File: src/rtl/traffic_pkg.sv
// Shared definitions for the traffic light pacing path: phase encoding and
// phase sequencing, used by both this timer and the downstream controller.
package traffic_pkg;

  typedef enum logic [1:0] {
    RED    = 2'd0,
    YELLOW = 2'd1,
    GREEN  = 2'd2
  } phase_t;

  // Phase order RED -> YELLOW -> GREEN -> RED; the unused code falls back to RED.
  function automatic phase_t next_phase(input phase_t p);
    case (p)
      RED:     return YELLOW;
      YELLOW:  return GREEN;
      GREEN:   return RED;
      default: return RED;
    endcase
  endfunction

endpackage

File: src/rtl/traffic_phase_timer_tick_prescaler.sv
// Free-running clock divider: tick is high on the last cycle of every
// CLK_DIV-cycle window. It never stops, so held ticks are simply lost.
module tick_prescaler #(
  parameter int CLK_DIV = 4
) (
  input  logic clk,
  input  logic rst,
  output logic tick
);

  localparam int PW = (CLK_DIV > 1) ? $clog2(CLK_DIV) : 1;
  localparam logic [PW-1:0] LAST = PW'(CLK_DIV - 1);

  logic [PW-1:0] cnt_q;

  // Count 0..CLK_DIV-1 and wrap; CLK_DIV=1 keeps the count at 0 (tick every cycle).
  always_ff @(posedge clk or posedge rst) begin
    if (rst) begin
      cnt_q <= '0;
    end else if (cnt_q == LAST) begin
      cnt_q <= '0;
    end else begin
      cnt_q <= cnt_q + PW'(1);
    end
  end

  assign tick = (cnt_q == LAST);

endmodule

File: src/rtl/traffic_phase_timer.sv
// Phase dwell timer for the traffic light controller. Counts prescaled ticks
// per phase and emits a one-cycle advance strobe aligned with the first cycle
// of the new phase. A pending pedestrian request cuts GREEN down to its
// minimum dwell and raises ped_walk for the RED that follows.
//
// Handshake: advance is a single-cycle valid with no ready; the controller
// must consume it on the cycle it is high. phase/remaining are always valid.
module traffic_phase_timer
  import traffic_pkg::*;
#(
  parameter int CLK_DIV         = 4,
  parameter int RED_TICKS       = 3,
  parameter int YELLOW_TICKS    = 2,
  parameter int GREEN_TICKS     = 5,
  parameter int GREEN_MIN_TICKS = 2,
  localparam int MAX_DWELL = (RED_TICKS >= YELLOW_TICKS)
                             ? ((RED_TICKS >= GREEN_TICKS) ? RED_TICKS : GREEN_TICKS)
                             : ((YELLOW_TICKS >= GREEN_TICKS) ? YELLOW_TICKS : GREEN_TICKS),
  localparam int CW = (MAX_DWELL > 1) ? $clog2(MAX_DWELL) : 1
) (
  input  logic          clk,
  input  logic          rst,
  input  logic          hold,
  input  logic          ped_req,
  output logic          advance,
  output phase_t        phase,
  output logic [CW-1:0] remaining,
  output logic          ped_walk
);

  if (CLK_DIV < 1) begin : g_bad_clk_div
    $error("CLK_DIV must be >= 1");
  end
  if (RED_TICKS < 1 || YELLOW_TICKS < 1 || GREEN_TICKS < 1) begin : g_bad_dwell
    $error("phase dwell counts must be >= 1");
  end
  if (GREEN_MIN_TICKS < 1 || GREEN_MIN_TICKS > GREEN_TICKS) begin : g_bad_green_min
    $error("GREEN_MIN_TICKS must be in 1..GREEN_TICKS");
  end

  localparam logic [CW-1:0] RED_LAST    = CW'(RED_TICKS - 1);
  localparam logic [CW-1:0] YELLOW_LAST = CW'(YELLOW_TICKS - 1);
  localparam logic [CW-1:0] GREEN_LAST  = CW'(GREEN_TICKS - 1);
  // GREEN may end early once at least GREEN_MIN_TICKS ticks have elapsed,
  // i.e. once remaining has dropped to GREEN_TICKS-GREEN_MIN_TICKS or below.
  localparam logic [CW-1:0] GREEN_EARLY_MAX = CW'(GREEN_TICKS - GREEN_MIN_TICKS);

  function automatic logic [CW-1:0] dwell_last(input phase_t p);
    case (p)
      YELLOW:  return YELLOW_LAST;
      GREEN:   return GREEN_LAST;
      default: return RED_LAST;
    endcase
  endfunction

  logic          tick;
  logic          step_en;
  logic          green_early;
  logic          expire;
  logic          phase_legal;

  phase_t        phase_q, phase_d;
  logic [CW-1:0] rem_q, rem_d;
  logic          adv_q, adv_d;
  logic          pend_q, pend_d;
  logic          walk_q, walk_d;

  tick_prescaler #(
    .CLK_DIV (CLK_DIV)
  ) u_prescaler (
    .clk  (clk),
    .rst  (rst),
    .tick (tick)
  );

  assign phase_legal = (phase_q == RED) || (phase_q == YELLOW) || (phase_q == GREEN);
  assign step_en     = tick & ~hold;
  assign green_early = (phase_q == GREEN) && pend_q && (rem_q <= GREEN_EARLY_MAX);
  assign expire      = step_en && phase_legal && ((rem_q == '0) || green_early);

  // State register: phase, dwell countdown, strobe and pedestrian flags.
  always_ff @(posedge clk or posedge rst) begin
    if (rst) begin
      phase_q <= RED;
      rem_q   <= RED_LAST;
      adv_q   <= 1'b0;
      pend_q  <= 1'b0;
      walk_q  <= 1'b0;
    end else begin
      phase_q <= phase_d;
      rem_q   <= rem_d;
      adv_q   <= adv_d;
      pend_q  <= pend_d;
      walk_q  <= walk_d;
    end
  end

  // Next-state: countdown on unheld ticks, phase step on expiry, request tracking.
  always_comb begin
    phase_d = phase_q;
    rem_d   = rem_q;
    adv_d   = 1'b0;
    pend_d  = pend_q;
    walk_d  = walk_q;

    if (!phase_legal) begin
      phase_d = RED;
      rem_d   = RED_LAST;
    end else if (expire) begin
      phase_d = next_phase(phase_q);
      rem_d   = dwell_last(next_phase(phase_q));
      adv_d   = 1'b1;
    end else if (step_en) begin
      rem_d   = rem_q - CW'(1);
    end

    // Requests latch unless a walk is running; the walk ends on this very
    // edge when RED expires, so a request there already counts.
    if (ped_req && (!walk_q || (expire && phase_q == RED))) begin
      pend_d = 1'b1;
    end
    // A request arriving on the GREEN expiry edge still joins this walk.
    if (expire && phase_q == GREEN) begin
      walk_d = pend_q | ped_req;
      pend_d = 1'b0;
    end
    if (expire && phase_q == RED) begin
      walk_d = 1'b0;
    end
  end

  // Outputs: straight from registers so the controller sees glitch-free values.
  always_comb begin
    phase     = phase_q;
    remaining = rem_q;
    advance   = adv_q;
    ped_walk  = walk_q;
  end

endmodule

File: config.mk
export PLATFORM = ihp-sg13g2
export DESIGN_NAME = traffic_phase_timer
export DESIGN_NICKNAME = d
export VERILOG_FILES = /design/src/rtl/traffic_pkg.sv /design/src/rtl/traffic_phase_timer_tick_prescaler.sv /design/src/rtl/traffic_phase_timer.sv
export SDC_FILE = /design/constraint.sdc
export NUM_CORES = 1
export LEC_CHECK = 0
export BUFFER_PORTS_ARGS = -buffer_cell sg13g2_buf_2
export CAP_MARGIN = 20
export CORE_AREA = 20 20 83 86
export CTS_CLUSTER_SIZE = 5
export DETAILED_ROUTE_END_ITERATION = 8
export DIE_AREA = 0 0 103 106
export PLACE_DENSITY = 0.49
export SLEW_MARGIN = 40
export SYNTH_ARGS = -nofsm -noshare
export SYNTH_HDL_FRONTEND = slang
export SYNTH_SLANG_ARGS = --single-unit
File: constraint.sdc
create_clock -name clk -period 1.45 [get_ports clk]
set_clock_uncertainty 0.05 [all_clocks]
set_input_delay 0.145 -clock clk [delete_from_list [all_inputs] [get_ports clk]]
set_output_delay 0.145 -clock clk [all_outputs]
set_load 0.005 [all_outputs]
# Yosys cells after proc, flatten, opt, wreduce, memory -nomap -nowiden
# Index checks and enable logic that the tools add are counted.
# Widths: inputs -> output; s select.
[totals]
ramBits = 0
inputBits = 4
mem_count = 0
latchBits = 0
ff_bits = 10
romBits = 0
[classes]
n_addsub = 2
mux = 15
eq_ne = 7
bitwise_logic = 3
n_reduce_logical = 16
div_mod_pow = 0
n_shift = 0
magnitude_cmp = 1
multipliers = 0
[op_table]
columns = ["operator", "n"]
rows = [
  ["$mux 3", 3],
  ["$mux 2", 4],
  ["$logic_and 1x1->1", 7],
  ["$eq 2x2->1 const B", 3],
  ["$mux 1", 6],
  ["$pmux 3 s2", 1],
  ["$eq 2x1->1 const B", 2],
  ["$logic_or 1x1->1", 4],
  ["$pmux 2 s2", 1],
  ["$reduce_bool 2->1", 2],
  ["$le 3x2->1 const B", 1],
  ["$logic_not 3->1", 1],
  ["$ne 3x3->1 const B", 1],
  ["$sub 3x1->3 const B", 1],
  ["$add 2x1->2 const B", 1],
  ["$logic_not 2->1", 1],
  ["$ne 2x2->1 const B", 1],
  ["$and 1x1->1", 1],
  ["$logic_not 1->1", 1],
  ["$not 1->1", 1],
  ["$or 1x1->1", 1],
]

# Depth between registers and ports, before layout
# Gate-level depths: netlist (run 1).
[logic_depth]
depth_word = 11
mapped_depth = 5
ltp_nobuf = 4

# By module
# Synthesis (run 1) repeated with hierarchy kept, for this count alone.
[hier_totals]
cells_unflattened = 59
area_unflattened_um2 = 1017.9
[modules_own_cells]
columns = ["module", "instances", "area_per_inst_um2", "cells_each"]
rows = [
  ["traffic_phase_timer", 1, 885.4, 53],
  ["tick_prescaler", 1, 132.5, 6],
]

# Worst setup path after synthesis (run 1)
# Ideal clock, no wire load.
[synth_path]
path_type = "register to register"
startpoint = "reg u_prescaler.cnt_q[0]"
endpoint = "reg pend_q"
synth_period_minus_slack_ns = 0.897
t_required_ns = 1.260
arrival_ns = 0.707
path_buffers = 1
setup_time_ns = 0.140
path_stages_with_launch = 6
setup_slack_ns = 0.553
path_cell_list = "dfrbpq_1 nand3b_1 buf_4 nor2_2 nand3b_1 a221oi_1"
[synth_between]
elab_chain_cells = 8
[synth_rtl]
columns = ["item", "line", "rtl"]
rows = [
  ["start, declared", "traffic_phase_timer_tick_prescaler.sv:14", "logic [PW-1:0] cnt_q;"],
  ["start signal, assigned", "traffic_phase_timer_tick_prescaler.sv:23", "cnt_q <= cnt_q + PW'(1);"],
  ["$eq 2x2->1 *", "traffic_phase_timer_tick_prescaler.sv:27", "assign tick = (cnt_q == LAST);"],
  ["$and 1x1->1 *", "traffic_phase_timer.sv:77", "assign step_en = tick & ~hold;"],
  ["$logic_and 1x1->1 * (2 in series)", "traffic_phase_timer.sv:79", "assign expire = step_en && phase_legal && ((rem_q == '0) || green_early);"],
  ["$logic_and 1x1->1", "traffic_phase_timer.sv:119", "if (ped_req && (!walk_q || (expire && phase_q == RED))) begin"],
  ["$logic_or 1x1->1", "traffic_phase_timer.sv:119", ""],
  ["$logic_and 1x1->1", "traffic_phase_timer.sv:119", ""],
  ["$reduce_bool 2->1 (no line)", "n/a", ""],
  ["end signal, assigned", "traffic_phase_timer.sv:93", "pend_q <= pend_d;"],
  ["end, declared", "traffic_phase_timer.sv:65", "logic pend_q, pend_d;"],
]
# Mark *: on every way between the ends. The rest lies on a longest branch, timed or not.
# A chain may end at the register's enable or synchronous reset.

# Worst setup path in the final report (run 1)
[layout_path]
startpoint = "reg rem_q[0], in the netlist remaining[0]"
endpoint = "reg pend_q"
[layout_between]
elab_chain_cells = 8
[layout_rtl]
columns = ["item", "line", "rtl"]
rows = [
  ["start, declared", "traffic_phase_timer.sv:63", "logic [CW-1:0] rem_q, rem_d;"],
  ["start signal, assigned", "traffic_phase_timer.sv:91", "rem_q <= rem_d;"],
  ["$le 3x2->1", "traffic_phase_timer.sv:78", "assign green_early = (phase_q == GREEN) && pend_q && (rem_q <= GREEN_EARLY_MAX);"],
  ["$logic_and 1x1->1", "traffic_phase_timer.sv:78", ""],
  ["$logic_or 1x1->1 *", "traffic_phase_timer.sv:79", ""],
  ["$logic_and 1x1->1 *", "traffic_phase_timer.sv:79", ""],
  ["$logic_and 1x1->1", "traffic_phase_timer.sv:119", ""],
  ["$logic_or 1x1->1", "traffic_phase_timer.sv:119", ""],
  ["$logic_and 1x1->1", "traffic_phase_timer.sv:119", ""],
  ["$reduce_bool 2->1 (no line)", "n/a", ""],
]
# Marks and branches as above.

==> results of run 1 <==
[area by class of cell]
cell class	count	area share, %
clock buffer	3	2.595
inverter	5	2.595
sequential	10	46.71
timing repair buffer	13	10.73
multi-input combinational	38	37.37
[cells by family (layout without fill, tap and decap cells)]
| family | count (synthesis) | after routing | share of synthesized area [%] |
|---|---|---|---|
| compound gates | 13 | 13 | 14.53 |
| xor+xnor | 1 | 1 | 1.572 |
| buf+inv | 6 | 21 | 4.519 |
| flops | 10 | 10 | 53.05 |
| mux | 2 | 2 | 3.929 |
| simple gates | 22 | 22 | 22.40 |
[sequential cells by signal, indices dropped and copies added, names as in the netlist]
register / count
advance: 1
ped_walk: 1
pend_q: 1
phase: 2
remaining: 3
u_prescaler.cnt_q: 2
[final timing paths]
path	to	slack (ps)	cells after the start
min in group asynchronous	phase[0]	170	2
worst min register to register	u_prescaler.cnt_q[1]	240	1
max in group asynchronous	advance	880	3
worst max-delay path	pend_q	420	4
worst min-delay path	pend_q	150	3
worst max register to register	pend_q	420	4
[worst min-delay path, cell delays in order]
cell,delay [ps]
buf_2,60
nor2_1,70
a221oi_1,50
[layer usage]
metal | vias to the layer above | track usage [%]
Metal1 | 222 | -
Metal2 | 189 | 5.333
Metal3 | 4 | 3.851
Metal4 | 0 | 0
Metal5 | - | 0
[synth_stat cells, drive strengths merged]
master	instances
a21oi	4
inv	5
nor2	6
buf	1
a22oi	1
and2	1
o21ai	5
nand3b	3
nor2b	2
nand2	4
dfrbpq	10
xor2	1
nor3	1
mux2	2
nand2b	4
a221oi	2
a21o	1
or3	1
[power by group]
part	switching [mW]	total [mW]	internal (mW)
registers	0.0509	0.499	0.448
logic	0.103	0.205	0.102
clock network	0.0588	0.100	0.0413
total	0.213	0.804	0.592
[stage by stage]
| stage | total power [mW] | setup slack [ps] | area (µm²) | std cells | util, % |
|---|---|---|---|---|---|
| floorplan | 0.6224 | 552.8 | 923.5 | 54 | - |
| global placement | 0.7188 | 469.6 | 1022 | 66 | 27.07 |
| detailed placement | 0.7139 | 457.3 | 1022 | 66 | 27.07 |
| CTS | 0.8108 | 421.8 | 1049 | 69 | 27.79 |
| global route | 0.8492 | 340.3 | 1049 | 69 | 27.79 |
| finish | 0.8044 | 423.5 | 1049 | 69 | 27.79 |
==> results by group, run 1 <==
Drt
  – Post-DRT Antenna Nets: 0
  – Routed wire per std cell: 23.06 µm
  – # DRC: 0
  – Via count: 415
  – Initial DRC Count: 22
  – Top Metal Used: Metal4
  – Post-Route WL: 1591 µm
  – Vias/cell: 6.014
  – Drt first pass iters: 3
  – Metal3 Wirelength: 782 µm
  – Routed wl Metal4: 10 µm
  – Metal2 wire length: 798 µm

Synth
  – Unique cell type count in the Yosys netlist: 20
  – Syn Nets: 58
  – Synth top area share: 53.05%
  – Cells after synthesis: 54
  – Yosys warnings: 1
  – FF+latch count, synth: 10
  – Synth area leaders: dfrbpq_1 (53%), o21ai_1 (4.9%), nand3b_1 (4.1%)
  – Post-synthesis sequential area ratio: 53.05%
  – Area leader, netlist: dfrbpq_1
  – Cell area after synthesis: 923.5 µm²
  – Mean Syn Cell Area: 17.10 µm²

CTS
  – Root buffer cell: buf_2
  – H-tree depth: 1
  – CTS sink cnt: 10
  – Worst skew pair latency: 160 ps
  – CTS tree: built
  – Post-CTS Resized: 0
  – Post-CTS setup buffer count: 0
  – Reg clk slew, reported paths: 60 ps
  – Hold Buf Count CTS: 0
  – CTS buffer count: 3
  – Clock Path Buffers: 2

Critical path
  – Startpoint Class: register
  – Worst setup path startpoint: remaining[0]
  – Crit path buf inv count: 0
  – Worst Path Required: 1420 ps
  – Worst Path Max Fanout: 7
  – Slowest stage cell, crit path: dfrbpq_1
  – Crit path DAT: 990 ps
  – CP Capture Type: register
  – Cell chain of the critical path: nand2b_2 > nand2_1 > nand3b_1 > a221oi_1
  – Slowest stage delay, CP: 230 ps
  – CP top delay family: simple AND/OR/NAND/NOR gates
  – R2R Path Start: remaining[0]
  – Critical path class: register to register

Final layout
  – Area grow syn2layout: 13.56%
  – Multi-input gate area: 391.9 µm²
  – ANT cells: 0
  – Reg area: 489.9 µm²
  – Most frequent cells in the layout: buf_2 (13), dfrbpq_1 (10), inv_1 (5), o21ai_1 (5), nor2_1 (5)
  – Most common cell after layout, fill and taps aside: buf_2
  – Fraction of layout cells with a size suffix above 1: 23.19%
  – Final Net Count: 75
  – Filler cells: 265

Placed design
  – IO Port Bufs: 10
  – Detail Placement HPWL: 1247 µm
  – Placer Congestion: 0.4827

Floorplanning
  – Die X: 103 µm
  – Row count: 16
  – Initial core utilization: 24.47%
  – Die height: 106 µm
  – Core area: 3774 µm²
  – Tap Count: 0
  – Top-Level Pins: 11
  – Full die area: 10,920 µm²

STA
  – Number of setup violations in the final report: 0
  – RSZ-0062 raised after global routing: no
  – Max Transition Viols Final: 0
  – Least-Margin Pin Slew: 235.5 ps
  – Total negative slack: 0 ps
  – Max_slew headroom: 90.61%
  – Hold WS: 146.5 ps
  – Min Tclk post-route: 1027 ps
  – Final hold violations: 0
  – Max-fanout violation count: 0
  – Final period util: 70.80%
  – FMAX: 974.1 MHz

Hold path
  – Hold path startpoint: ped_req
  – Min-delay worst type: input port to register

GRT
  – Grt total ovfl: 0
  – First-pass GRT wire length: 2548 µm
  – GRT Util Overall: 2.244%
  – Largest net degree at the start of global routing: 9
  – Antenna violations before repair: 0
  – Vias in the first global route: 440

Pwr
  – Peak supply drop: 7158 µV
  – Power per Cell Area: 767.1 nW/µm²
  – Lkg Pwr: 173.2 nW

Status
  – Outcome: complete, no violations

Flow run
  – Number of max-cap violations: 0
Power figures use the tool's default switching activity.
==> run 2, diff against run 1 <==
==> constraint.sdc (replaced) <==
create_clock -name clk -period 1.05 [get_ports clk]
set_clock_uncertainty 0.05 [all_clocks]
set_input_delay 0.105 -clock clk [delete_from_list [all_inputs] [get_ports clk]]
set_output_delay 0.105 -clock clk [all_outputs]
set_load 0.005 [all_outputs]
==> results by group, run 2 (synthesis results as in run 1) <==
CTS
  – Clock Path Buffers: 2 (unchanged)
  – Reg clk slew, reported paths: 50 ps (about the same)
  – Post-CTS Resized: 0 (unchanged)
  – H-tree depth: 1 (unchanged)
  – Root buffer cell: buf_2
  – CTS sink cnt: 10 (unchanged)
  – Worst skew pair latency: 150 ps (about the same)
  – Hold Buf Count CTS: 0 (unchanged)
  – Post-CTS setup buffer count: 0 (unchanged)
  – CTS tree: built
  – CTS buffer count: 3 (unchanged)

Critical path
  – Startpoint Class: register
  – Crit path DAT: 910 ps (-80 ps)
  – Slowest stage cell, crit path: dfrbpq_1
  – Worst Path Max Fanout: 3 (-4)
  – Slowest stage delay, CP: 210 ps (-20 ps)
  – Cell chain of the critical path: nand3b_1 > nor2_2 > nand3b_1 > a221oi_1
  – CP Capture Type: register
  – Critical path class: register to register
  – Crit-path most repeated cell: nand3b_1
  – Worst Path Required: 1010 ps (-410 ps)

GRT
  – First-pass GRT wire length: 2649 µm (+4.0%)
  – Largest net degree at the start of global routing: 8 (-1)
  – Antenna violations before repair: 0 (unchanged)
  – GRT Util Overall: 2.322% (+0.077 points)
  – Grt total ovfl: 0 (unchanged)
  – Vias in the first global route: 465 (+5.7%)

STA
  – Final hold violations: 0 (unchanged)
  – Total negative slack: 0 ps (unchanged)
  – Max_slew headroom: 93.17% (+2.6 points)
  – Hold WS: 114.5 ps (-31.95 ps)
  – Number of setup violations in the final report: 0 (unchanged)
  – RSZ-0062 raised after global routing: no
  – FMAX: 1058 MHz (+8.6%)
  – Least-Margin Pin Slew: 171.3 ps (-64.24 ps)
  – Setup ws final: 104.8 ps (-318.7 ps)
  – Max Transition Viols Final: 0 (unchanged)
  – Max-fanout violation count: 0 (unchanged)
  – Min Tclk post-route: 945.2 ps (-81.34 ps)
  – Final period util: 90.02% (+19 points)

Drt
  – Via count: 425 (+2.4%)
  – Routed wire per std cell: 21.70 µm (-5.9%)
  – Vias/cell: 5.592 (-7.0%)
  – Metal2 wire length: 843 µm (+5.6%)
  – Drt first pass iters: 2 (-1)
  – Post-DRT Antenna Nets: 0 (unchanged)
  – Initial DRC Count: 16 (-27%)
  – # DRC: 0 (unchanged)
  – Routed wl Metal4: 4 µm (-60%)
  – Post-Route WL: 1649 µm (+3.6%)
  – Metal3 Wirelength: 801 µm (+2.4%)

Placed design
  – Placer Congestion: 0.4824 (about the same)
  – Inst Count DP: 73 (+11%)
  – IO Port Bufs: 10 (unchanged)
  – Detail Placement HPWL: 1401 µm (+12%)
  – Area after DPL: 1072 µm² (+5.0%)
  – Place WS: 121.8 ps (-335.4 ps)

Floorplanning
  – Die X: 103 µm (unchanged)
  – Full die area: 10,920 µm² (unchanged)
  – Die height: 106 µm (unchanged)
  – Core area: 3774 µm² (unchanged)
  – Top-Level Pins: 11 (unchanged)
  – Tap Count: 0 (unchanged)
  – Initial core utilization: 24.47% (unchanged)
  – Row count: 16 (unchanged)

Hold path
  – Min-delay worst type: input port to register

Final layout
  – Largest register FFs: 3 (unchanged)
  – ANT cells: 0 (unchanged)
  – Filler cells: 262 (-1.1%)
  – Final Net Count: 82 (+9.3%)
  – Final Util: 29.13% (+1.3 points)
  – Post-Layout Inst Area: 1100 µm² (+4.8%)
  – Fraction of layout cells with a size suffix above 1: 21.05% (-2.1 points)
  – Most common cell after layout, fill and taps aside: buf_2
  – Fin cells: 76 (+10%)
  – Area grow syn2layout: 19.06%
  – Most frequent cells in the layout: buf_2 (13), dfrbpq_1 (10), buf_1 (10)

Pwr
  – Lkg Pwr: 170.0 nW (-1.8%)
  – Peak supply drop: 3174 µV (-56%)
  – Total power: 1.143 mW (+42%)
  – Power per Cell Area: 1039 nW/µm² (+35%)

Flow run
  – Number of max-cap violations: 0 (unchanged)

Status
  – Outcome: complete, no violations
run 2: changes by cell type in the layout (fill, tap and decap cells not counted):
cell,before,now
buf_1,3,10
run 2: layer usage:
layer	vias to the layer above	share of wire, %	GRT usage (%)
Metal1	238	-	-
Metal2	185	51	5.287
Metal3	2	49	4.147
Metal4	0	0.24	0
Metal5	-	0	0
run 2: where the power goes:
group / total [mW] / internal [mW] / switching, mW
registers: 0.664 / 0.620 / 0.0446
logic: 0.351 / 0.168 / 0.183
clock network: 0.127 / 0.0567 / 0.0706
total: 1.14 / 0.844 / 0.299
run 2: layout make-up:
cell class              count  area [µm²]  share of cell area [%]
repair buffers             20       163.3                   14.85
flip-flops and latches     10       489.9                   44.55
clock buffers               3       27.22                   2.475
multi-input cells          38       391.9                   35.64
inverters                   5       27.22                   2.475
run 2: path summary, 6_finish.rpt:
path,start,to,slack (ps),cells after the start
min in group asynchronous,rst,advance,240,2
setup / recovery,u_prescaler.cnt_q[0],pend_q,100,4
setup reg to reg,u_prescaler.cnt_q[0],pend_q,100,4
hold / removal,ped_req,pend_q,110,3
hold reg to reg,u_prescaler.cnt_q[0],u_prescaler.cnt_q[0],230,1
max in group asynchronous,rst,pend_q,530,3
run 2: worst max-delay path, delay by kind of cell (launching register included):
| kind | cells | cell delay, ps |
|---|---|---|
| and+or+nand+nor | 3 | 380 |
| DFF | 1 | 210 |
| AOI/OAI and AO/OA | 1 | 170 |
==> run 3, diff against run 2 <==
--- a/config.mk
+++ b/config.mk
@@ -5,13 +5,13 @@
 export SDC_FILE = /design/constraint.sdc
 export NUM_CORES = 1
 export LEC_CHECK = 0
-export BUFFER_PORTS_ARGS = -buffer_cell sg13g2_buf_2
 export CAP_MARGIN = 20
-export CORE_AREA = 20 20 83 86
+export CORE_AREA = 18 18 81 84
 export CTS_CLUSTER_SIZE = 5
 export DETAILED_ROUTE_END_ITERATION = 8
-export DIE_AREA = 0 0 103 106
-export PLACE_DENSITY = 0.49
+export DIE_AREA = 0 0 99 102
+export DONT_BUFFER_PORTS = 1
+export PLACE_DENSITY = 0.45
 export SLEW_MARGIN = 40
 export SYNTH_ARGS = -nofsm -noshare
 export SYNTH_HDL_FRONTEND = slang
==> results by group, run 3 (synthesis results as in run 1) <==
Drt
  – Routed wire per std cell: 22.99 µm (+5.9%)
  – Drt first pass iters: 4 (+2)
  – Initial DRC Count: 32 (+16)
  – # DRC: 0 (unchanged)
  – Via count: 406 (-4.5%)
  – Post-Route WL: 1632 µm (-1.0%)
  – Vias/cell: 5.718 (+2.3%)
  – Post-DRT Antenna Nets: 0 (unchanged)

Final layout
  – Area grow syn2layout: 13.56%
  – Most frequent cells in the layout: buf_1 (14), dfrbpq_1 (9), inv_1 (5), o21ai_1 (5), nor2_1 (5)
  – Final Util: 26.15% (-3.0 points)
  – Fraction of layout cells with a size suffix above 1: 11.27% (-9.8 points)
  – Most common cell after layout, fill and taps aside: buf_1
  – Largest register FFs: 3 (unchanged)
  – Filler cells: 283 (+8.0%)
  – Fin cells: 71 (-6.6%)
  – ANT cells: 0 (unchanged)
  – Final Net Count: 77 (-6.1%)

CTS
  – Reg clk slew, reported paths: 60 ps (about the same)
  – CTS buffer count: 3 (unchanged)
  – H-tree depth: 1 (unchanged)
  – Worst skew pair latency: 160 ps (about the same)
  – CTS sink cnt: 10 (unchanged)
  – CTS tree: built
  – Clock Path Buffers: 2 (unchanged)
  – Hold Buf Count CTS: 0 (unchanged)
  – Root buffer cell: buf_2

GRT
  – Antenna violations before repair: 0 (unchanged)
  – Grt total ovfl: 0 (unchanged)
  – First-pass GRT wire length: 2822 µm (+6.5%)
  – Grt peak-use layer: Metal2
  – GRT Util Overall: 2.639% (+0.32 points)
  – Largest net degree at the start of global routing: 7 (-1)
  – Vias in the first global route: 450 (-3.2%)
  – Metal2 GRT Util: 7.005% (+1.7 points)
  – Metal4 usage: 0% (unchanged)
  – Metal3 usage: 3.865% (-0.28 points)

STA
  – Total negative slack: 0 ps (unchanged)
  – Max-fanout violation count: 0 (unchanged)
  – Final period util: 91.11% (+1.1 points)
  – FMAX: 1045 MHz (-1.2%)
  – Max Transition Viols Final: 0 (unchanged)
  – Least-Margin Pin Slew: 146.2 ps (-25.08 ps)
  – RSZ-0062 raised after global routing: no
  – Final hold violations: 0 (unchanged)
  – Number of setup violations in the final report: 0 (unchanged)
  – Max_slew headroom: 94.17% (+1.0 points)
  – Min Tclk post-route: 956.7 ps (+11.47 ps)

Pwr
  – Peak supply drop: 4712 µV (+48%)
  – Lkg Pwr: 186.9 nW (+10%)
  – Comb pwr share: 28.0% (-2.7 points)
  – Switch share: 26.29% (+0.16 points)
  – Flop pwr share: 60.0% (+1.9 points)
  – Power per Cell Area: 1046 nW/µm² (+0.68%)
  – Clock share of power: 12.0% (+0.9 points)
  – Internal power: 808.8 µW (-4.2%)
  – Sw power: 288.5 µW (-3.4%)

Floorplanning
  – Top-Level Pins: 11 (unchanged)
  – Core area: 4010 µm² (+6.2%)
  – Die height: 102 µm (-3.8%)
  – Full die area: 10,100 µm² (-7.5%)
  – Initial core utilization: 23.03% (-1.4 points)
  – Die X: 99 µm (-3.9%)
  – Row count: 17 (+1)
  – Tap Count: 0 (unchanged)

Critical path
  – Crit path DAT: 950 ps (+40 ps)
  – CP Capture Type: register
  – Critical path class: register to register
  – Worst Path Max Fanout: 5 (+2)
  – R2R Path Start: u_prescaler.cnt_q[0]
  – Startpoint Class: register
  – Worst setup path startpoint: u_prescaler.cnt_q[0]
  – Worst Path Required: 1040 ps (+30 ps)

Placed design
  – Detail Placement HPWL: 1335 µm (-4.7%)
  – Inst Count DP: 64 (-12%)
  – IO Port Bufs: 0 (-10)
  – Placer Congestion: 0.4355 (-9.7%)

Flow run
  – Number of max-cap violations: 0 (unchanged)

Status
  – Outcome: complete, no violations

Hold path
  – Min-delay worst type: input port to register
  – Hold path startpoint: ped_req
-- run 3: cell types whose count changed in the layout (fill, tap and decap cells not counted), sizes merged --
cell / change
buf: -5
-- run 3: power groups by stage --
stage	combinational, mW	clock (mW)	sequential, mW
6_report	0.307	0.132	0.658
4_1_cts	0.314	0.136	0.659
3_3_place_gp	0.316	0	0.671
5_1_grt	0.355	0.149	0.670
2_1_floorplan	0.169	0	0.691
3_5_place_dp	0.313	0	0.667
-- run 3: path summary, 6_finish.rpt --
path | to | slack [ps] | cells after the start
setup / recovery | remaining[0] | 90 | 5
hold / removal | pend_q | 50 | 2
setup reg to reg | remaining[0] | 90 | 5
hold reg to reg | u_prescaler.cnt_q[0] | 210 | 1
max in group asynchronous | remaining[2] | 600 | 2
min in group asynchronous | phase[1] | 140 | 1
-- run 3: layer usage --
layer,vias up,routed length [µm]
Metal1,227,-
Metal2,171,934
Metal3,8,671
Metal4,0,27
Metal5,-,0
-- run 3: area by class of cell --
class | instances | area, µm² | share of cell area, %
multi-input cells | 38 | 391.9 | 37.37
flip-flops and latches | 10 | 491.7 | 46.89
repair buffers | 15 | 110.7 | 10.55
clock buffers | 3 | 27.22 | 2.595
inverters | 5 | 27.22 | 2.595
-- run 3: worst max-delay path, stage by stage, from the launching register on --
cell      delay (ps)
dfrbpq_2         210
nand3b_1         130
buf_2            130
buf_1             80
or3_2            170
a22oi_1           70
-- run 3: metrics by stage --
stage	hold slack [ps]	instance area [µm²]	power [mW]	setup slack, ps
2_1_floorplan	192.1	923.5	0.8595	152.8
3_3_place_gp	203.7	988.8	0.9870	79.41
3_5_place_dp	201.8	988.8	0.9799	78.37
4_1_cts	37.17	1016	1.110	55.25
5_1_grt	49.39	1049	1.174	3.028
6_report	45.37	1049	1.097	93.33
-- run 3: what timing repair did --
action	in CTS	in global routing
setup buffers	0	4
setup endpoints to repair	0	3
hold endpoints to repair	0	0
gates resized for setup	0	2
